File: src/rtl/bitmask_scanner.sv
// bitmask_scanner: walks the set bits of an 8-bit essential-bit mask MSB-first,
// one encoder-convention index (idx 0 = bit 7) per accepted output beat.
//
// Ports:
//   clk, rst_n                         clock, async active-low reset
//   in_valid/in_ready/in_mask/in_tag   mask input handshake
//   out_valid/out_ready                beat output handshake
//   out_idx, out_tag                   beat index and sideband tag
//   out_first, out_last, out_zero      beat framing flags
//
// Optional feature macro: BITMASK_SCANNER_SKIP_ZERO_EN
//   defined   -> all-zero masks are consumed silently (no beat, out_zero tied 0)
//   undefined -> an all-zero mask yields one beat with out_zero=1

module p_encoder_8to3 (
  input  logic [7:0] data,
  output logic [2:0] idx,
  output logic       is_zero
);

  always_comb begin
    idx     = 3'd0;
    is_zero = 1'b0;
    priority case (1'b1)
      data[7]: idx = 3'd0;
      data[6]: idx = 3'd1;
      data[5]: idx = 3'd2;
      data[4]: idx = 3'd3;
      data[3]: idx = 3'd4;
      data[2]: idx = 3'd5;
      data[1]: idx = 3'd6;
      data[0]: idx = 3'd7;
      default: is_zero = 1'b1;
    endcase
  end

endmodule

module bitmask_scanner #(
  parameter int TAG_W = 8
) (
  input  logic             clk,
  input  logic             rst_n,
  input  logic             in_valid,
  output logic             in_ready,
  input  logic [7:0]       in_mask,
  input  logic [TAG_W-1:0] in_tag,
  output logic             out_valid,
  input  logic             out_ready,
  output logic [2:0]       out_idx,
  output logic [TAG_W-1:0] out_tag,
  output logic             out_first,
  output logic             out_last,
  output logic             out_zero
);

  typedef enum logic {
    IDLE = 1'b0,
    SCAN = 1'b1
  } state_t;

  state_t           state_q, state_d;
  logic [7:0]       res_q, res_d;
  logic [TAG_W-1:0] tag_q, tag_d;
  logic             first_q, first_d;

  logic [2:0] enc_idx;
  logic       enc_zero;
  logic       scan;
  logic       last;
  logic       fire;
  logic       done;
  logic       take;
  logic       drop_zero;

  p_encoder_8to3 u_enc (
    .data    (res_q),
    .idx     (enc_idx),
    .is_zero (enc_zero)
  );

  assign scan = (state_q == SCAN);

  // popcount <= 1: clearing the lowest set bit leaves nothing
  assign last = ((res_q & (res_q - 8'd1)) == 8'd0);

  assign fire     = scan & out_ready;
  assign done     = fire & last;
  assign in_ready = ~scan | done;
  assign take     = in_valid & in_ready;

`ifdef BITMASK_SCANNER_SKIP_ZERO_EN
  assign drop_zero = (in_mask == 8'd0);
`else
  assign drop_zero = 1'b0;
`endif

  always_comb begin
    state_d = state_q;
    res_d   = res_q;
    tag_d   = tag_q;
    first_d = first_q;
    if (fire && !last) begin
      // idx k reports mask bit 7-k
      res_d   = res_q & ~(8'h80 >> enc_idx);
      first_d = 1'b0;
    end
    if (done) begin
      state_d = IDLE;
      res_d   = 8'd0;
      first_d = 1'b0;
    end
    if (take) begin
      if (drop_zero) begin
        state_d = IDLE;
        res_d   = 8'd0;
        first_d = 1'b0;
      end else begin
        state_d = SCAN;
        res_d   = in_mask;
        tag_d   = in_tag;
        first_d = 1'b1;
      end
    end
  end

  always_ff @(posedge clk or negedge rst_n) begin
    if (!rst_n) begin
      state_q <= IDLE;
      res_q   <= 8'd0;
      tag_q   <= '0;
      first_q <= 1'b0;
    end else begin
      state_q <= state_d;
      res_q   <= res_d;
      tag_q   <= tag_d;
      first_q <= first_d;
    end
  end

  // outputs are forced quiet outside SCAN
  assign out_valid = scan;
  assign out_idx   = scan ? enc_idx : 3'd0;
  assign out_tag   = scan ? tag_q : '0;
  assign out_first = scan & first_q;
  assign out_last  = scan & last;

`ifdef BITMASK_SCANNER_SKIP_ZERO_EN
  assign out_zero = 1'b0;
`else
  assign out_zero = scan & enc_zero;
`endif

endmodule

File: config.mk
export PLATFORM = ihp-sg13g2
export DESIGN_NAME = bitmask_scanner
export DESIGN_NICKNAME = d
export VERILOG_FILES = /design/src/rtl/bitmask_scanner.sv
export SDC_FILE = /design/constraint.sdc
export NUM_CORES = 1
export LEC_CHECK = 0
export BUFFER_PORTS_ARGS = -buffer_cell sg13g2_buf_4
export CELL_PAD_IN_SITES_DETAIL_PLACEMENT = 1
export CELL_PAD_IN_SITES_GLOBAL_PLACEMENT = 1
export CORE_UTILIZATION = 38
export CTS_CLUSTER_DIAMETER = 100
export DETAILED_ROUTE_END_ITERATION = 8
export MAX_ROUTING_LAYER = Metal4
export PLACE_DENSITY = 0.78
export SYNTH_ARGS = -nofsm -noshare
export SYNTH_HDL_FRONTEND = slang
export SYNTH_HIERARCHICAL = 1
export SYNTH_SLANG_ARGS = --single-unit
export TNS_END_PERCENT = 10
File: constraint.sdc
create_clock -name clk -period 1.2 [get_ports clk]
set_input_delay 0.06 -clock clk [delete_from_list [all_inputs] [get_ports clk]]
set_output_delay 0.06 -clock clk [all_outputs]
set_load 0.005 [all_outputs]
==> run_results.csv, run 1 <==
group,metric,value,unit
outcome,status,"finished with violations",
outcome,violations,"negative setup slack",
die,design.die.area,13310,um2
final_layout,utilization,56.51,%
cts,insertion_delay,0.19,ns
global_route,grt_max_degree,9,
die,io_pins,36,
final_layout,area_growth,38.65,%
critical_path,crit_path_end_kind,"output port",
final_layout,nNetsFinal,266,
place,place_inst,232,
die,initial_core_util,40.75,%
global_route,track_usage,9.644,%
yosys,synth_top_cell_by_area,"dfrbpq_1",
detailed_routing,wl_metal2,3901,um
timing,clock_skew,0.005519,ns
yosys,ys_seq_area_share,35.92,%
die,core_area,6024,um2
final_layout,fillers,442,
yosys,synthCells,168,
timing,rsz0062_at_grt,"true",
timing,fin_crit,1.358,ns
global_route,grt_pass1_vias,1574,
cts,cts_max_path_buffers,2,
die,die_y,115.4,um
critical_path,worst-r2r-cell-count,7,
final_layout,final_cells,246,
place,gp_congestion,0.6019,
die,num_rows,20,
critical_path,crit_required,1.14,ns
place,dp_hpwl,5478,um
timing,slew_headroom,90.42,%
yosys,synth_top_area_share,35.92,%
timing,hold_viol,0,
yosys,synth_warnings,4,
place,io_buffers,35,
yosys,synth_nets,188,
critical_path,crit_arrival,1.30,ns
detailed_routing,routed_wl,6802,um
detailed_routing,antenna_left,0,
yosys,synth_area_per_cell,14.61,um2
cts,clkTransAtPathRegs,0.04,ns
critical_path,start_kind,"flop",
yosys,synth_area,2455,um2
yosys,ys.flop_type,"dfrbpq_1",
global_route,grt_antenna_before_repair,0,
hold_path,hold_path.class,"input pin to async pin",
detailed_routing,wire_per_inst,27.65,um
detailed_routing,route.metal4.wl,343,um
die,dieWidth,115.4,um
power_and_ir_drop,power.density,796.0,nW/um2
power_and_ir_drop,total_leakage_power,159.1,nW
cts,numCtsBuffers,5,
critical_path,path_max_fanout,3,
place,place_area,3153,um2
cts,cts.sinks,18,
place,dp_slack,-0.1056,ns
timing,fin_crit_sh,113.2,%
detailed_routing,drtIter0Drc,87,
detailed_routing,drt-pass1-iter-count,4,
run,maxCapViolCount,0,
timing,drv_fanout,0,
detailed_routing,vias_per_cell,6.179,
cts,cts_tree,"done",
global_route,overflow,0,
cts,cts-htree-levels,2,
final_layout,drive_above_1_share,28.86,%
timing,slew_viol_final,0,
timing,final-setup-viol-count,20,
timing,max_freq,0.7362,GHz
timing,worst_slack,-0.1584,ns
yosys,synthTopCellsByArea,"dfrbpq_1 36%, mux2_1 10%, o21ai_1 7.4%",
detailed_routing,dr_wl_metal3,2557,um
critical_path,rr_endpoint,"res_q[0]",
yosys,synth_commonest_cells,"20 x o21ai_1, 18 x dfrbpq_1, 17 x a21oi_1, 16 x nand2b_1",
final_layout,fin_area,3404,um2
critical_path,ff2ff_setup_slack,-0.15,ns
final_layout,n_antenna_cell,0,
cts,root_buffer,"buf_4",
yosys,synth_seq_cells,18,
detailed_routing,vias,1520,
power_and_ir_drop,finalPower,2.709,mW
die,tapCellCount,0,
timing,worst_slew_pin_slew,0.2403,ns
power_and_ir_drop,vdd_ir_drop_max,4.749,mV
detailed_routing,route.detailed.drc,0,
critical_path,reg2reg_from,"res_q[3]",
yosys,synth_cell_types,23,
yosys,yosysMostFrequentCell,"o21ai_1",
critical_path,crit_type,"flop to output port",
global_route,grt_pass1_wl,10610,um
## final cells by class
class / count / area [um2] / area share, %
Inverter: 5 / 29.03 / 0.8529
Timing Repair Buffer: 82 / 941.7 / 27.67
Sequential cell: 18 / 890.9 / 26.17
Clock buffer: 5 / 72.58 / 2.132
Clock inverter: 2 / 10.89 / 0.3198
Multi-Input combinational cell: 134 / 1459 / 42.86
## how the worst max path moves through the flow
| stage | end | slack [ns] | from |
|---|---|---|---|
| finish | out_last | -0.16 | res_q[3] |
| floorplan | tag_q[0] | 0.02 | res_q[1] |
| global route | out_last | -0.24 | res_q[3] |
| detailed placement | res_q[0] | -0.11 | res_q[2] |
| global placement | res_q[0] | -0.05 | res_q[2] |
| CTS | out_last | -0.08 | res_q[0] |
## worst max-delay path: stages (launching register included)
cell and delay (ns):
dfrbpq_2 0.20, nor4_2 0.24, nand3_1 0.17, a221oi_1 0.21, buf_2 0.14, buf_2 0.08, buf_8 0.07
## cell families after synthesis
family,share of synthesized area (%)
AO/OA/AOI/OAI,20.62
flip-flops,35.92
AND/OR/NAND/NOR,26.76
multiplexers,10.35
buffers and inverters,6.356
## through the flow
step / TNS, ns / hold slack, ns
3_5_place_dp: -1.161 / 0.2479
2_1_floorplan: 0 / 0.1570
5_1_grt: -3.864 / 0.04957
3_3_place_gp: -0.2759 / 0.2428
6_report: -2.265 / 0.06157
4_1_cts: -0.8604 / 0.05708
## power breakdown
group | internal (mW) | switching (mW)
registers | 1.10 | 0.139
clock network | 0.158 | 0.141
logic | 0.627 | 0.541
total | 1.89 | 0.821
## per-layer routing
layer	vias up	share of wire, %	track usage [%]
Metal1	763	-	-
Metal2	702	57	19.19
Metal3	55	38	9.405
Metal4	0	5.0	0.4202
Metal5	-	0	-
## flip-flops by register name, indices dropped and copies added (netlist names)
| register | flops |
|---|---|
| first_q | 1 |
| tag_q | 8 |
| out_valid | 1 |
| res_q | 8 |
## layout by cell type (no fill, tap or decap), drive strengths merged, types with 3 or more instances in the layout
cell and instances:
buf 87, o21ai 20, dfrbpq 18, a21oi 17, nand2b 16, and2 14
mux2 14, a221oi 10, nor2 10, nand2 9, nor2b 9, inv 7
nand3b 4, nor3 3
## repair_timing
| item | in CTS | in global routing |
|---|---|---|
| setup buffers | 6 | 1 |
| hold endpoints to repair | 0 | 0 |
| endpoints found under the setup margin | 20 | 23 |
| hold buffers | 0 | 0 |
| pin swaps | 8 | 5 |
| gates resized for setup | 15 | 8 |
No activity file was read; power rests on OpenSTA's default activity.
==> run 2: changes to the inputs <==
--- a/config.mk
+++ b/config.mk
@@ -13,6 +13,7 @@
 export DETAILED_ROUTE_END_ITERATION = 8
 export MAX_ROUTING_LAYER = Metal4
 export PLACE_DENSITY = 0.78
+export SETUP_SLACK_MARGIN = 0.1
 export SYNTH_ARGS = -nofsm -noshare
 export SYNTH_HDL_FRONTEND = slang
 export SYNTH_HIERARCHICAL = 1
==> run_results.csv, run 2 (synthesis gave the netlist of run 1 again) <==
group,metric,value,unit
outcome,status,"finished with violations",
outcome,violations,"negative setup slack",
critical_path,critPathMaxStageDelay,0.20,ns
critical_path,crit_type,"flop to flop",
critical_path,path_cells,"nor4_2, o21ai_1, buf_1, buf_2, buf_1, buf_1, buf_2, buf_1, a21o_1, o21ai_1",
critical_path,start_kind,"flop",
die,io_pins,36,
power_and_ir_drop,vdd_ir_drop_max,9.829,mV
power_and_ir_drop,finalPower,2.937,mW
power_and_ir_drop,power.density,822.8,nW/um2
detailed_routing,vias,1487,
die,dieWidth,115.4,um
final_layout,n_antenna_cell,0,
critical_path,crit_arrival,1.37,ns
timing,worst_slew_pin_slew,0.2341,ns
detailed_routing,drt-pass1-iter-count,4,
final_layout,drive_above_1_share,32.53,%
final_layout,final_common_cell,"buf_4",
timing,rsz0062_at_grt,"true",
critical_path,critical_path.most_common_cell,"buf_1",
die,core_area,6024,um2
timing,max_freq,0.7617,GHz
final_layout,reg.largest.list,"res_q (8), tag_q (8)",
critical_path,cp_top_family,"buffers and inverters",
global_route,overflow,0,
global_route,grt_max_degree,9,
final_layout,nNetsFinal,268,
detailed_routing,vias_per_cell,5.972,
global_route,grt_antenna_before_repair,0,
cts,insertion_delay,0.19,ns
critical_path,crit_path_end_kind,"flop",
final_layout,final_cells,249,
cts,numCtsBuffers,5,
cts,cts-htree-levels,2,
detailed_routing,route.detailed.drc,0,
power_and_ir_drop,total_leakage_power,154.6,nW
die,design.die.area,13310,um2
detailed_routing,routed_wl,6864,um
critical_path,crit_required,1.26,ns
timing,final-setup-viol-count,19,
place,place_inst,224,
cts,cts_max_path_buffers,2,
timing,fin_crit_sh,109.4,%
die,initial_core_util,40.75,%
die,die_y,115.4,um
timing,fin_crit,1.313,ns
timing,clock_skew,0.006070,ns
timing,worst_slack,-0.1129,ns
global_route,grt_pass1_wl,10900,um
critical_path,path_buf_inv,6,
place,gp_congestion,0.5900,
hold_path,hold_path.class,"input pin to async pin",
place,dp_hpwl,5125,um
place,io_buffers,35,
detailed_routing,wire_per_inst,27.57,um
critical_path,path_max_fanout,3,
global_route,grt_pass1_vias,1597,
cts,cts.sinks,18,
critical_path,cpMaxStageDelayCell,"dfrbpq_2",
die,tapCellCount,0,
timing,hold_viol,0,
timing,slew_viol_final,0,
global_route,track_usage,9.917,%
run,maxCapViolCount,0,
final_layout,area_growth,45.38,%
timing,drv_fanout,0,
die,num_rows,20,
final_layout,layout_common_cells,"38 x buf_4, 30 x buf_1, 20 x o21ai_1",
cts,cts-hold-fix-buffers,0,
detailed_routing,drtIter0Drc,79,
cts,cts_tree,"done",
cts,clkTransAtPathRegs,0.04,ns
cts,root_buffer,"buf_4",
timing,slew_headroom,90.66,%
detailed_routing,antenna_left,0,
run 2: cell types whose count changed in the layout (fill, tap and decap cells not counted), sizes merged:
cell	before	now
buf	87	90
run 2: final cells by class:
class | instances | area, um2
clock inverters | 2 | 10.89
inverters | 5 | 29.03
repair buffers | 84 | 1092
clock buffers | 6 | 79.83
fillers | 422 | 2455
flip-flops and latches | 18 | 890.9
multi-input cells | 134 | 1466
run 2: metrics by stage:
stage / util [%] / setup TNS, ns / hold WS, ns / area (um2) / worst slack (ns)
2_1_floorplan: - / 0 / 0.1570 / 2460 / 0.06399
3_3_place_gp: 52.98 / -0.01909 / 0.2542 / 3192 / -0.01332
3_5_place_dp: 52.98 / -0.6800 / 0.2555 / 3192 / -0.05573
4_1_cts: 57.11 / -0.5253 / 0.05936 / 3440 / -0.04983
5_1_grt: 59.25 / -2.763 / 0.05278 / 3569 / -0.1745
6_report: 59.25 / -1.360 / 0.06031 / 3569 / -0.1129
run 2: path summary, 6_finish.rpt:
check,start,to,slack (ns),cells after the start
hold / removal,rst_n,res_q[1],0.06,1
min in group clk,in_tag[0],tag_q[0],0.06,2
hold reg to reg,tag_q[0],tag_q[0],0.32,1
setup / recovery,res_q[0],first_q,-0.11,10
setup reg to reg,res_q[0],first_q,-0.11,10
max in group asynchronous,rst_n,tag_q[7],0.84,2
run 2: repair_timing:
item                                    in CTS  in global routing
pin swaps                                    8                  9
endpoints found under the hold margin        0                  0
endpoints found under the setup margin      21                 24
setup buffers                               13                  4
gates resized for setup                     11                 18
run 2: worst register-to-register path, stage delays in order (launching register included):
cell and delay, ns:
dfrbpq_2 0.20, nor4_2 0.19, o21ai_1 0.15, buf_1 0.10
buf_2 0.07, buf_1 0.07, buf_1 0.07, buf_2 0.08
buf_1 0.06, a21o_1 0.11, o21ai_1 0.09
run 2: power breakdown:
part	internal, mW	switching, mW
logic	0.808	0.563
registers	1.10	0.147
clock network	0.168	0.149
total	2.08	0.858
run 2: per-layer routing:
metal | part of all wire [%] | vias to the layer above | track usage [%] | routed length, um
Metal3 | 37 | 26 | 9.589 | 2568
Metal2 | 61 | 697 | 20.27 | 4183
Metal4 | 1.6 | 0 | 0 | 112
Metal1 | - | 764 | - | -
Metal5 | 0 | - | - | 0
